### config.mk
export PLATFORM = ihp-sg13g2
export DESIGN_NAME = alu_seq_flat
export DESIGN_NICKNAME = d
export VERILOG_FILES = /design/src/rtl/alu_seq_if.sv /design/src/rtl/alu_seq.sv /design/src/flat_wrapper.sv
export SDC_FILE = /design/constraint.sdc
export NUM_CORES = 1
export LEC_CHECK = 0
export BUFFER_PORTS_ARGS = -buffer_cell sg13g2_buf_2
export CORE_UTILIZATION = 45
export DETAILED_ROUTE_END_ITERATION = 10
export GPL_TIMING_DRIVEN = 0
export HOLD_SLACK_MARGIN = 0.06
export PLACE_DENSITY = 0.67
export SLEW_MARGIN = 20
export SYNTH_ARGS = -nofsm -noshare
export SYNTH_HDL_FRONTEND = slang
export SYNTH_SLANG_ARGS = --single-unit
### constraint.sdc
create_clock -name clk -period 0.9 [get_ports clk]
set_input_delay 0.18 -clock clk [delete_from_list [all_inputs] [get_ports clk]]
set_output_delay 0.18 -clock clk [all_outputs]
set_load 0.01 [all_outputs]
### src/rtl/alu_seq_if.sv
// Host, instruction and downstream-ALU signal bundle for alu_seq.
// The slave side is the sequencer; the master side is host plus ALU.
interface alu_seq_if #(
    parameter int WIDTH = 8
);
    logic             instr_valid;
    logic             instr_ready;
    logic [7:0]       instr;
    logic             wr_en;
    logic [1:0]       wr_addr;
    logic [WIDTH-1:0] wr_data;
    logic [1:0]       rd_addr;
    logic [WIDTH-1:0] rd_data;
    logic [1:0]       alu_opcode;
    logic [WIDTH-1:0] alu_a;
    logic [WIDTH-1:0] alu_b;
    logic [WIDTH-1:0] alu_result;
    logic             done;
    logic [WIDTH-1:0] done_data;

    modport master (
        output instr_valid, instr,
        output wr_en, wr_addr, wr_data, rd_addr,
        output alu_result,
        input  instr_ready, rd_data,
        input  alu_opcode, alu_a, alu_b,
        input  done, done_data
    );

    modport slave (
        input  instr_valid, instr,
        input  wr_en, wr_addr, wr_data, rd_addr,
        input  alu_result,
        output instr_ready, rd_data,
        output alu_opcode, alu_a, alu_b,
        output done, done_data
    );
endinterface

### src/rtl/alu_seq.sv
// Three-state instruction sequencer: register file, operand issue to an
// external ALU, result capture and writeback.
module alu_seq #(
    parameter int WIDTH = 8,
    parameter int NREGS = 4
) (
    input logic      clk,
    input logic      rst_n,
    alu_seq_if.slave bus
);
    typedef enum logic [1:0] {
        IDLE = 2'd0,
        EXEC = 2'd1,
        WB   = 2'd2
    } state_t;

    state_t           state;
    state_t           state_nxt;
    logic [WIDTH-1:0] regs [NREGS];
    logic [1:0]       rd_idx;
    logic [WIDTH-1:0] result;
    logic [1:0]       opcode;
    logic [WIDTH-1:0] op_a;
    logic [WIDTH-1:0] op_b;
    logic             accept;
    logic             ready;
    logic             wb;

    assign accept = bus.instr_valid && ready;

    always_ff @(posedge clk or negedge rst_n) begin
        if (!rst_n) state <= IDLE;
        else        state <= state_nxt;
    end

    always_comb begin
        state_nxt = state;
        unique case (state)
            IDLE:    if (accept) state_nxt = EXEC;
            EXEC:    state_nxt = WB;
            WB:      state_nxt = IDLE;
            default: state_nxt = IDLE;
        endcase
    end

    always_comb begin
        ready = 1'b0;
        wb    = 1'b0;
        unique case (state)
            IDLE:    ready = 1'b1;
            WB:      wb    = 1'b1;
            default: ;
        endcase
    end

    // Operands come from pre-edge register contents, so a write landing
    // on the accept edge is invisible to the instruction being issued.
    always_ff @(posedge clk or negedge rst_n) begin
        if (!rst_n) begin
            opcode <= '0;
            op_a   <= '0;
            op_b   <= '0;
            rd_idx <= '0;
        end else if (accept) begin
            opcode <= bus.instr[7:6];
            rd_idx <= bus.instr[5:4];
            op_a   <= regs[bus.instr[3:2]];
            op_b   <= regs[bus.instr[1:0]];
        end
    end

    always_ff @(posedge clk or negedge rst_n) begin
        if (!rst_n)            result <= '0;
        else if (state == EXEC) result <= bus.alu_result;
    end

    // Writeback is issued last so it wins over a host write to the same index.
    always_ff @(posedge clk or negedge rst_n) begin
        if (!rst_n) begin
            for (int i = 0; i < NREGS; i++) regs[i] <= '0;
        end else begin
            if (bus.wr_en) regs[bus.wr_addr] <= bus.wr_data;
            if (wb)        regs[rd_idx]      <= result;
        end
    end

    assign bus.instr_ready = ready;
    assign bus.done        = wb;
    assign bus.done_data   = result;
    assign bus.rd_data     = regs[bus.rd_addr];
    assign bus.alu_opcode  = opcode;
    assign bus.alu_a       = op_a;
    assign bus.alu_b       = op_b;
endmodule
### src/flat_wrapper.sv
// flat-port wrapper written by rule: the top's interface ports become plain ports
module alu_seq_flat 
#(
    parameter int WIDTH = 8,
    parameter int NREGS = 4
)
  (clk, rst_n, bus_instr_valid, bus_instr, bus_wr_en, bus_wr_addr, bus_wr_data, bus_rd_addr, bus_alu_result, bus_instr_ready, bus_rd_data, bus_alu_opcode, bus_alu_a, bus_alu_b, bus_done, bus_done_data);
  alu_seq_if #(.WIDTH(WIDTH)) bus_i ();
  input logic clk;
  input logic rst_n;
  input wire logic [$bits(bus_i.instr_valid)-1:0] bus_instr_valid;
  input wire logic [$bits(bus_i.instr)-1:0] bus_instr;
  input wire logic [$bits(bus_i.wr_en)-1:0] bus_wr_en;
  input wire logic [$bits(bus_i.wr_addr)-1:0] bus_wr_addr;
  input wire logic [$bits(bus_i.wr_data)-1:0] bus_wr_data;
  input wire logic [$bits(bus_i.rd_addr)-1:0] bus_rd_addr;
  input wire logic [$bits(bus_i.alu_result)-1:0] bus_alu_result;
  output wire logic [$bits(bus_i.instr_ready)-1:0] bus_instr_ready;
  output wire logic [$bits(bus_i.rd_data)-1:0] bus_rd_data;
  output wire logic [$bits(bus_i.alu_opcode)-1:0] bus_alu_opcode;
  output wire logic [$bits(bus_i.alu_a)-1:0] bus_alu_a;
  output wire logic [$bits(bus_i.alu_b)-1:0] bus_alu_b;
  output wire logic [$bits(bus_i.done)-1:0] bus_done;
  output wire logic [$bits(bus_i.done_data)-1:0] bus_done_data;
  assign bus_i.instr_valid = bus_instr_valid;
  assign bus_i.instr = bus_instr;
  assign bus_i.wr_en = bus_wr_en;
  assign bus_i.wr_addr = bus_wr_addr;
  assign bus_i.wr_data = bus_wr_data;
  assign bus_i.rd_addr = bus_rd_addr;
  assign bus_i.alu_result = bus_alu_result;
  assign bus_instr_ready = bus_i.instr_ready;
  assign bus_rd_data = bus_i.rd_data;
  assign bus_alu_opcode = bus_i.alu_opcode;
  assign bus_alu_a = bus_i.alu_a;
  assign bus_alu_b = bus_i.alu_b;
  assign bus_done = bus_i.done;
  assign bus_done_data = bus_i.done_data;
  alu_seq #(.WIDTH(WIDTH), .NREGS(NREGS)) u_core (.clk(clk), .rst_n(rst_n), .bus(bus_i));
endmodule
# --- After elaboration in Yosys (flattened, before gate mapping) ---
# Cells that the tools add are included.
classes:
  n_addsub: 0
  mul: 0
  div_mod_pow: 0
  n_lt_le_gt_ge: 7
  n_eq_ne: 3
  shift: 0
  n_mux: 21
  bitwise_logic: 5
  reduce_logical: 4
op_table:
  columns: ["op", "n"]
  rows:
  - ["$bwmux 32", 2]
  - ["$mux 32", 2]
  - ["$mux 8", 8]
  - ["$bmux 8 s2", 3]
  - ["$demux 8 s2", 2]
  - ["$ge 3x3->1 const B", 5]
  - ["$not 2->3", 5]
  - ["$lt 3x1->1 const B", 2]
  - ["$pmux 2 s2", 1]
  - ["$logic_and 1x1->1", 3]
  - ["$eq 2x1->1 const B", 1]
  - ["$eq 2x2->1 const B", 1]
  - ["$logic_not 2->1", 1]
  - ["$mux 1", 2]
  - ["$mux 2", 1]
  - ["$ne 2x1->1 const B", 1]
totals:
  ff_bits: 62
  latchBits: 0
  ramBits: 0
  rom_bits: 0
  out_inout_bits: 36
  elab_cells: 50
  n_memories: 0

# --- Longest topological paths before layout ---
# Gate-level depths: netlist (run 1).
depth:
  word_depth: 9
  ltp_mapped: 7
  depth_no_buf: 4

# --- Worst setup path before layout (run 1) ---
# No wires, ideal clock.
synth_timing:
  path_kind: "register -> register"
  start: "register u_core.state[0]"
  end: "register u_core.regs[10] in the netlist's numbering"
  setup_ns: 0.122
  arrival_ns: 0.805
  slack_ns: -0.028
  stages_incl_launch_ff: 5
  n_path_buf: 1
  synth_period_minus_slack_ns: 0.928
  cell_sequence: "dfrbpq_1 -> nand2b_2 -> buf_8 -> nor3_2 -> mux2_1"
synth_between:
  elab_chain_cells: 3
synth_rtl:
  columns: ["item", "line_no", "source"]
  rows:
  - ["from (decl)", "alu_seq.sv:17", "state_t state;"]
  - ["from (signal assigned)", "alu_seq.sv:33", "else state <= state_nxt;"]
  - ["$eq 2x2->1", "alu_seq.sv:49", "unique case (state)"]
  - ["$mux 1", "alu_seq.sv:49", null]
  - ["$mux 32", "alu_seq.sv:83", "if (wb) regs[rd_idx] <= result;"]
  - ["to (signal, indexed assignment)", "alu_seq.sv:82", "if (bus.wr_en) regs[bus.wr_addr] <= bus.wr_data;"]
  - ["to (signal, indexed assignment)", "alu_seq.sv:83", null]
  - ["to (decl)", "alu_seq.sv:19", "logic [WIDTH-1:0] regs [NREGS];"]
# Every way passes these cells.
# A chain may end at the register's enable or synchronous reset.

# --- Worst setup path after layout (run 1) ---
layout_timing:
  start: "register u_core.state[1]"
  end: "register u_core.regs[3] in the netlist's numbering"
# Same word-level chain as after synthesis.

==> results of run 1 <==
[worst paths after layout]
path                                              endpoint  slack (ns)  depth (start not counted)
setup / recovery                  u_core.regs[3]$_DFF_PN0_       -0.11                          7
hold / removal                   u_core.regs[31]$_DFF_PN0_        0.12                          4
setup reg to reg                  u_core.regs[3]$_DFF_PN0_       -0.11                          7
hold reg to reg            u_core.bus.alu_a[3]$_DFFE_PN0P_        0.31                          1
max in group asynchronous        u_core.regs[21]$_DFF_PN0_        0.14                          4
min in group asynchronous  u_core.bus.alu_b[5]$_DFFE_PN0P_        0.18                          2
[stage by stage]
step           utilization [%]  instance area, um2
2_1_floorplan                -                6070
3_3_place_gp              50.4                6620
3_5_place_dp              51.4                6750
4_1_cts                   60.2                7890
5_1_grt                   61.0                8000
6_report                  61.0                8000
[worst register-to-register path: cells and delay by family (launching register included)]
kind          cells  stage delay [ns]
flops             1             0.21
mux               1             0.14
simple gates      2             0.23
buf+inv           4             0.32
[cell type report]
type	instances	area (um2)	area share [%]
sequential	62	3110	38.9
clock inverter	2	10.9	0.136
clock buffer	17	392	4.90
multi-input combinational	154	2820	35.3
buffer	17	230	2.88
inverter	3	29.0	0.363
timing repair buffer	134	1400	17.6
[cells in the mapped netlist]
library cell / instances
sg13g2_nor3_2: 1
sg13g2_nor3_1: 8
sg13g2_inv_1: 2
sg13g2_nor2b_1: 10
sg13g2_nor2_1: 2
sg13g2_o21ai_1: 8
sg13g2_inv_4: 1
sg13g2_buf_8: 2
sg13g2_or2_1: 1
sg13g2_nand2b_1: 1
sg13g2_a22oi_1: 8
sg13g2_nand2b_2: 1
sg13g2_dfrbpq_1: 62
sg13g2_buf_4: 2
sg13g2_buf_1: 6
sg13g2_nand2_1: 1
sg13g2_mux4_1: 24
sg13g2_buf_2: 9
sg13g2_nand3b_1: 2
sg13g2_nand3_1: 3
sg13g2_mux2_1: 76
sg13g2_a21oi_1: 8
[metal layers]
layer	vias up	global-route usage (%)	part of all wire, %
Metal2	1080	19.2	52
Metal5	-	0	0
Metal4	0	0.0203	1.7
Metal3	39	13.3	47
Metal1	1290	-	-
[power breakdown]
part	switching (uW)	internal (uW)	total [uW]
combinational	1250	1930	3180
clock	758	1340	2100
sequential	469	5360	5830
total	2480	8630	11100
[timing repair]
item | CTS | global route
pin swaps | 4 | 2
setup buffers | 39 | 7
endpoints found under the hold margin | 12 | 0
hold buffers | 12 | 0
setup endpoints to repair | 69 | 76
resized for setup | 61 | 17
[cells by family after synthesis]
family          after synthesis
mux                         100
simple gates                 30
buf+inv                      22
flops                        62
compound gates               24
[sequential cells by signal (all words and copies together) (netlist names)]
signal                 flops
u_core.bus.alu_a           8
u_core.bus.alu_b           8
u_core.bus.alu_opcode      2
u_core.bus.done_data       8
u_core.rd_idx              2
u_core.regs               32
u_core.state               2
==> flow_summary.ini, run 1 <==
[run_status]
failed_checks = max-fanout violations, negative setup slack
outcome = finished, violations left

[route]
post_route_wl_mm = 12.7
detail_route.vias_per_cell = 6.19
route.vias.total = 2409
wire_length_on_metal4_um = 220
detail_route.drc_violations = 0
wl_metal2_mm = 6.56
drt_first_pass_iters = 4
ant_nets = 0
drt_first_iter_violations = 161
metal3RoutedLength_mm = 5.94
wire_per_inst_um = 32.7

[cts]
clock_path_buffers = 2
cts_tree = built
cts_buffers = 17
worst_setup_hold_path_clk_slew_ns = 0.03
clk_latency_ns = 0.33
cts_max_level = 4
clockRootBuffer = sg13g2_buf_4
clock_sinks = 62

[sta]
drv_fanout = 1
slew_viol_final = 0
worst_hold_slack_ns = 0.122
fin_setup_tns_ns = -3.10
final_hold_viol_count = 0
setup_repair_after_global_routing_missed_its_margin = true
finalCritPeriodShare_pct = 112
min_period_ns = 1.01
timing.fmax_mhz = 988
worst_pin_slew_ns = 0.382
report.final.setup_viol = 52
finalClockSkew_ns = 0.00365
fin_ws_ns = -0.112
max-slew-margin-rel_pct = 84.8

[final_layout]
syn_to_final_growth_pct = 31.7
most-common-layout-cells = sg13g2_mux2_1, sg13g2_buf_2, sg13g2_buf_1, sg13g2_dfrbpq_2, sg13g2_buf_8
num-nets-final = 421
fillerInstances = 615
n_antenna_cell = 0
layout.cells.most_common = sg13g2_mux2_1
final_layout_size_suffix_gt1_share_pct = 37.0
final-instance-count-excl-fill = 389

[critical_path]
critical-path-slowest-cell = sg13g2_dfrbpq_1
reg2reg_from = u_core.state[1]$_DFFE_PN0P_
worst-endpoint-required_ns = 1.11
delay_of_the_slowest_cell_on_the_worst_path_ns = 0.21
path_cells = nand2b_2 -> inv_8 -> buf_2 -> buf_8 -> nand3_1 -> buf_8 -> mux2_1
critical_path.most_common_cell = sg13g2_buf_8
timing.critical_path.arrival_ns = 1.23
cp-startpoint = u_core.state[1]$_DFFE_PN0P_
crit_family = buffers and inverters
cp_max_fo = 8
critical_path.n_buffers_inverters = 4
worst_setup_path_start_kind = register
criticalPathCategory = reg2reg
timing.critical_path.to_type = register

[logic_synthesis]
synth-seq-area-share_pct = 50.0
synth.largest_area_cell = sg13g2_dfrbpq_1
synth.area.top_cells = sg13g2_dfrbpq_1, sg13g2_mux2_1, sg13g2_mux4_1, sg13g2_nor2b_1, sg13g2_a22oi_1
synthesis.yosys.warnings = 1
combinational_family_with_the_most_area_after_synthesis = multiplexers
parity_gate_share_of_the_synthesized_area_counting_xor_and_xnor_cells_pct = 0
synth_seq_cells = 62
synthDistinctLibCells = 22
synthesis.instances = 238
avgSynthCellArea_um2 = 25.5
synth_mux_area_share_pct = 37.8
synth_compound_area_share_pct = 3.82
netlist_area_um2 = 6070
share_of_synthesized_cell_area_in_and_or_nand_and_nor_gates_pct = 4.72
nets_in_the_synthesized_netlist = 270
synth.top_cell.area_share_pct = 50.0

[grt]
overall_track_demand_over_capacity_in_global_routing_pct = 7.97
antenna_violations_before_repair = 0
grt_overflow = 0
grt_max_degree = 17
grt_first_pass_wirelength_mm = 19.3
first_global_vias = 2721

[floorplan]
row_count = 30
initial_utilization_pct = 46.3
die-area_um2 = 22900
die_h_um = 151
core_area_um2 = 13100
die_width_um = 151
top_level_pins = 68
tapCellCount = 0

[power]
totalPowerFinal_uw = 11100
max-vdd-ir-drop_uv = 18700
powerDensity_nw_per_um2 = 1390
leakage_uw = 0.396

[placement]
detailed_place_hpwl_mm = 9.26
placement.io_buffers = 60
final_replace_weighted_congestion = 0.492
numPlacedInstances = 316
pre_cts_ws_ns = -0.444

[hold_path]
worstHoldStart = bus_wr_addr[0]
hp-class = in2reg

[flow_run]
maxCapViolations = 0
Power figures use the tool's default switching activity.
==> run 2, diff against run 1 <==
--- a/config.mk
+++ b/config.mk
@@ -6,11 +6,11 @@
 export NUM_CORES = 1
 export LEC_CHECK = 0
 export BUFFER_PORTS_ARGS = -buffer_cell sg13g2_buf_2
-export CORE_UTILIZATION = 45
+export CORE_UTILIZATION = 51
 export DETAILED_ROUTE_END_ITERATION = 10
 export GPL_TIMING_DRIVEN = 0
 export HOLD_SLACK_MARGIN = 0.06
-export PLACE_DENSITY = 0.67
+export PLACE_DENSITY = 0.75
 export SLEW_MARGIN = 20
 export SYNTH_ARGS = -nofsm -noshare
 export SYNTH_HDL_FRONTEND = slang
==> flow_summary.ini, run 2 (synthesis gave the netlist of run 1 again) <==
[run_status]
failed_checks = max-fanout violations, negative setup slack
outcome = finished, violations left

[cts]
clockRootBuffer = sg13g2_buf_4
cts_buffers = 17
cts_tree = built
clock_sinks = 62
clock_path_buffers = 2
cts_max_level = 4
clk_latency_ns = 0.33
worst_setup_hold_path_clk_slew_ns = 0.03

[sta]
timing.fmax_mhz = 946
finalClockSkew_ns = 0.00446
max-slew-margin-rel_pct = 86.1
finalCritPeriodShare_pct = 117
drv_fanout = 1
final_hold_viol_count = 0
fin_setup_tns_ns = -5.02
report.final.setup_viol = 53
worst_pin_slew_ns = 0.350
fin_ws_ns = -0.157
slew_viol_final = 0
min_period_ns = 1.06
setup_repair_after_global_routing_missed_its_margin = true
worst_hold_slack_ns = 0.125

[route]
detail_route.drc_violations = 0
post_route_wl_mm = 12.8
route.vias.total = 2447
drt_first_pass_iters = 4
ant_nets = 0
wire_per_inst_um = 33.3
detail_route.vias_per_cell = 6.39
drt_first_iter_violations = 184

[final_layout]
fillerInstances = 495
most-common-layout-cells = sg13g2_mux2_1, sg13g2_buf_2, sg13g2_buf_1, sg13g2_dfrbpq_2, sg13g2_dfrbpq_1
layout.cells.most_common = sg13g2_mux2_1
syn_to_final_growth_pct = 31.3
largest_register_ffs = 32
max_flop_register = u_core.regs
num-nets-final = 415
n_antenna_cell = 0
final_layout_size_suffix_gt1_share_pct = 37.1
post-route-util_pct = 69.4

[floorplan]
row_count = 28
initial_utilization_pct = 52.9
core_area_um2 = 11500
die-area_um2 = 20800
tapCellCount = 0
top_level_pins = 68
die_width_um = 144
die_h_um = 144

[placement]
detailed_place_hpwl_mm = 9.04
placement.io_buffers = 60
pre_cts_ws_ns = -0.441
final_replace_weighted_congestion = 0.512

[hold_path]
holdPathEnd = u_core.regs[31]$_DFF_PN0_
hp-class = in2reg
holdPathStages = 4
worstHoldStart = bus_wr_addr[0]

[grt]
grt_first_pass_wirelength_mm = 19.5
grt_overflow = 0
antenna_violations_before_repair = 0
first_global_vias = 2692
grt_max_degree = 17
overall_track_demand_over_capacity_in_global_routing_pct = 8.59

[power]
max-vdd-ir-drop_uv = 10200
leakage_uw = 0.295
powerDensity_nw_per_um2 = 1390

[critical_path]
critical_path.n_buffers_inverters = 4
worst-endpoint-required_ns = 0.72
number_of_cells_on_the_critical_path = 5
delay_of_the_slowest_cell_on_the_worst_path_ns = 0.18
cp_max_fo = 3
path_cells = nand2b_2 -> buf_8 -> inv_8 -> buf_16 -> buf_16
critical-path-slowest-cell = sg13g2_dfrbpq_1
reg2reg_from = u_core.state[0]$_DFFE_PN0P_
worst_setup_path_start_kind = register
criticalPathCategory = reg2out
timing.critical_path.to_type = output port
critical_path.most_common_cell = sg13g2_buf_16
timing.reg2reg.setup_slack_ns = -0.16
timing.critical_path.arrival_ns = 0.88
r2r-end = u_core.regs[21]$_DFF_PN0_
crit_family = buffers and inverters
worstRegToRegCells = 8

[flow_run]
maxCapViolations = 0
run 2: worst max-delay path by stage:
| stage | from | end | slack (ns) |
|---|---|---|---|
| 2_1_floorplan | u_core.state[0]$_DFFE_PN0P_ | u_core.regs[10]$_DFF_PN0_ | -0.03 |
| 3_3_place_gp | rst_n | u_core.bus.alu_b[1]$_DFFE_PN0P_ | -0.26 |
| 3_5_place_dp | u_core.state[0]$_DFFE_PN0P_ | u_core.regs[20]$_DFF_PN0_ | -0.44 |
| 4_1_cts | u_core.state[0]$_DFFE_PN0P_ | bus_done | -0.16 |
| 5_1_grt | u_core.state[0]$_DFFE_PN0P_ | bus_done | -0.21 |
| 6_report | u_core.state[0]$_DFFE_PN0P_ | bus_done | -0.16 |
run 2: repair_timing:
| item | 4_1_cts | 5_1_grt |
|---|---|---|
| pin swaps | 3 | 3 |
| setup endpoints to repair | 60 | 74 |
| hold buffers | 12 | 0 |
| resized for setup | 46 | 28 |
| setup buffers | 30 | 8 |
| endpoints found under the hold margin | 12 | 0 |
run 2: metrics by stage:
stage / total power (uW) / std cells / cell area (um2)
floorplan: 7370 / 238 / 6070
global placement: 8280 / 298 / 6620
detailed placement: 8430 / 316 / 6750
CTS: 11000 / 376 / 7740
global route: 11600 / 383 / 7970
finish: 11100 / 383 / 7970
run 2: routing by layer:
layer	GRT usage [%]	vias up	routed length, um
Metal4	0.526	0	429
Metal1	-	1272	-
Metal5	0	-	0
Metal2	20.9	1110	6450
Metal3	13.9	65	5880
run 2: power breakdown:
group          internal, uW  switching (uW)
logic                  1900            1190
registers              5350             520
clock network          1340             787
run 2: area by class of cell:
| class | count | area [um2] | area share [%] |
|---|---|---|---|
| sequential | 62 | 3100 | 38.9 |
| multi-input combinational | 154 | 2820 | 35.4 |
| timing repair buffer | 127 | 1360 | 17.1 |
| clock buffer | 17 | 392 | 4.92 |
| buffer | 18 | 254 | 3.19 |
| inverter | 3 | 29.0 | 0.364 |
| clock inverter | 2 | 10.9 | 0.137 |
run 2: worst min-delay path: cells and delay by family:
kind                   cells  cell delay [ns]
AO/OA/AOI/OAI              2             0.14
AND/OR/NAND/NOR            1             0.04
buffers and inverters      1             0.06
==> run 3, diff against run 2 <==
--- a/config.mk
+++ b/config.mk
@@ -6,6 +6,7 @@
 export NUM_CORES = 1
 export LEC_CHECK = 0
 export BUFFER_PORTS_ARGS = -buffer_cell sg13g2_buf_2
+export CORE_MARGIN = 17
 export CORE_UTILIZATION = 51
 export DETAILED_ROUTE_END_ITERATION = 10
 export GPL_TIMING_DRIVEN = 0
==> flow_summary.ini, run 3 (synthesis gave the netlist of run 1 again) <==
[sta]
final_hold_viol_count = 0
setup_repair_after_global_routing_missed_its_margin = true
fin_setup_tns_ns = -2.10
max-slew-margin-rel_pct = 84.8
slew_viol_final = 0
finalClockSkew_ns = 0.00550
worst_pin_slew_ns = 0.380
min_period_ns = 1.01
drv_fanout = 1
fin_ws_ns = -0.112
report.final.setup_viol = 43
timing.fmax_mhz = 988
finalCritPeriodShare_pct = 112

[critical_path]
worst_setup_path_start_kind = register
reg2reg_from = u_core.state[0]$_DFFE_PN0P_
timing.critical_path.arrival_ns = 0.83
timing.critical_path.to_type = output port
timing.reg2reg.setup_slack_ns = -0.09
cp_max_fo = 3
r2r-end = u_core.regs[15]$_DFF_PN0_
worst-endpoint-required_ns = 0.72
worstRegToRegCells = 6
criticalPathCategory = reg2out

[final_layout]
most-common-layout-cells = sg13g2_mux2_1, sg13g2_buf_2, sg13g2_buf_1, sg13g2_dfrbpq_2, sg13g2_buf_8
max_flop_register = u_core.regs
register_area_um2 = 3110
final-instance-count-excl-fill = 398
largest_register_ffs = 32
final_layout_size_suffix_gt1_share_pct = 36.7
num-nets-final = 430
fillerInstances = 495
n_antenna_cell = 0
finish.instance_area_um2 = 7990
syn_to_final_growth_pct = 31.6
multi_input_gate_area_in_the_final_layout_um2 = 2830
layout.cells.most_common = sg13g2_mux2_1

[power]
max-vdd-ir-drop_uv = 19000
powerDensity_nw_per_um2 = 1390
leakage_uw = 0.289
totalPowerFinal_uw = 11100

[placement]
detailed_place_hpwl_mm = 9.04
pre_cts_ws_ns = -0.464
numPlacedInstances = 316
final_replace_weighted_congestion = 0.506
placement.io_buffers = 60
placement.cell_area_um2 = 6750

[floorplan]
die_width_um = 143
die_h_um = 143
initial_utilization_pct = 52.9
core_area_um2 = 11500
top_level_pins = 68
die-area_um2 = 20500
row_count = 28
tapCellCount = 0

[route]
drt_first_pass_iters = 4
wire_per_inst_um = 32.4
detail_route.drc_violations = 0
ant_nets = 0
route.vias.total = 2472
post_route_wl_mm = 12.9
detail_route.vias_per_cell = 6.21
drt_first_iter_violations = 142

[hold_path]
holdPathEnd = u_core.regs[31]$_DFF_PN0_
worstHoldStart = bus_wr_addr[0]
holdPathStages = 4
hp-class = in2reg

[grt]
antenna_violations_before_repair = 0
grt_max_degree = 17
grt_first_pass_wirelength_mm = 19.3
overall_track_demand_over_capacity_in_global_routing_pct = 8.82
grt_overflow = 0
first_global_vias = 2703

[cts]
clk_latency_ns = 0.33
cts_max_level = 4
clockRootBuffer = sg13g2_buf_4
worst_setup_hold_path_clk_slew_ns = 0.03
clock_path_buffers = 2
clock_sinks = 62
cts_buffers = 17
cts_tree = built

[run_status]
failed_checks = max-fanout violations, negative setup slack
outcome = finished, violations left

[flow_run]
maxCapViolations = 0
[run 3: cell types whose count changed in the layout (fill, tap and decap cells not counted)]
cell             before  now
sg13g2_buf_1         49   65
sg13g2_buf_16         4    1
sg13g2_buf_2         68   69
sg13g2_buf_8         26   27
sg13g2_dfrbpq_1      27   23
sg13g2_dfrbpq_2      35   39
sg13g2_inv_4          0    1
sg13g2_inv_8          1    0
sg13g2_nor3_1         8    7
sg13g2_nor3_2         1    2
[run 3: critical path, cell delays in order, from the launching register on]
cell	delay (ns)
sg13g2_dfrbpq_2	0.18
sg13g2_nand2b_2	0.13
sg13g2_inv_4	0.04
sg13g2_buf_8	0.08
sg13g2_buf_8	0.07
[run 3: timing repair]
action / in CTS / in global routing
pin swaps: 3 / 4
setup endpoints to repair: 75 / 68
resized for setup: 52 / 21
setup buffers: 39 / 15
hold buffers: 12 / 0
endpoints found under the hold margin: 12 / 0
[run 3: area by class of cell]
cell class	count	share of cell area, %
multi-input combinational	154	35.4
sequential	62	38.9
inverter	3	0.272
timing repair buffer	142	17.5
buffer	18	2.88
clock inverter	2	0.136
clock buffer	17	4.90
[run 3: worst max path at each step]
stage                     depth (start not counted)                         endpoint                   startpoint
after floorplan                                   4        u_core.regs[10]$_DFF_PN0_  u_core.state[0]$_DFFE_PN0P_
after global placement                            1  u_core.bus.alu_a[6]$_DFFE_PN0P_                        rst_n
after detailed placement                          9        u_core.regs[18]$_DFF_PN0_  u_core.state[0]$_DFFE_PN0P_
after CTS                                         5                         bus_done  u_core.state[0]$_DFFE_PN0P_
after global routing                              4                         bus_done  u_core.state[0]$_DFFE_PN0P_
final                                             4                         bus_done  u_core.state[0]$_DFFE_PN0P_
[run 3: power by group]
| group | switching (uW) | total (uW) | internal [uW] |
|---|---|---|---|
| Clock | 762 | 2110 | 1340 |
| Combinational | 1260 | 3170 | 1910 |
| Sequential | 469 | 5830 | 5360 |
[run 3: through the flow]
step                      hold WS (ns)  utilization [%]
final                            0.132             69.6
after global routing             0.143             69.6
after CTS                        0.121             67.7
after detailed placement         0.309             58.8
after global placement           0.307             57.6
after floorplan                  0.277                -
[run 3: metal layers]
| metal | track usage (%) | wire, um | vias to the layer above | part of all wire [%] |
|---|---|---|---|---|
| Metal2 | 21.6 | 6770 | 1116 | 53 |
| Metal3 | 14.1 | 5820 | 54 | 45 |
| Metal4 | 0.410 | 295 | 0 | 2.3 |
| Metal5 | 0 | 0 | - | 0 |
| Metal1 | - | - | 1302 | - |
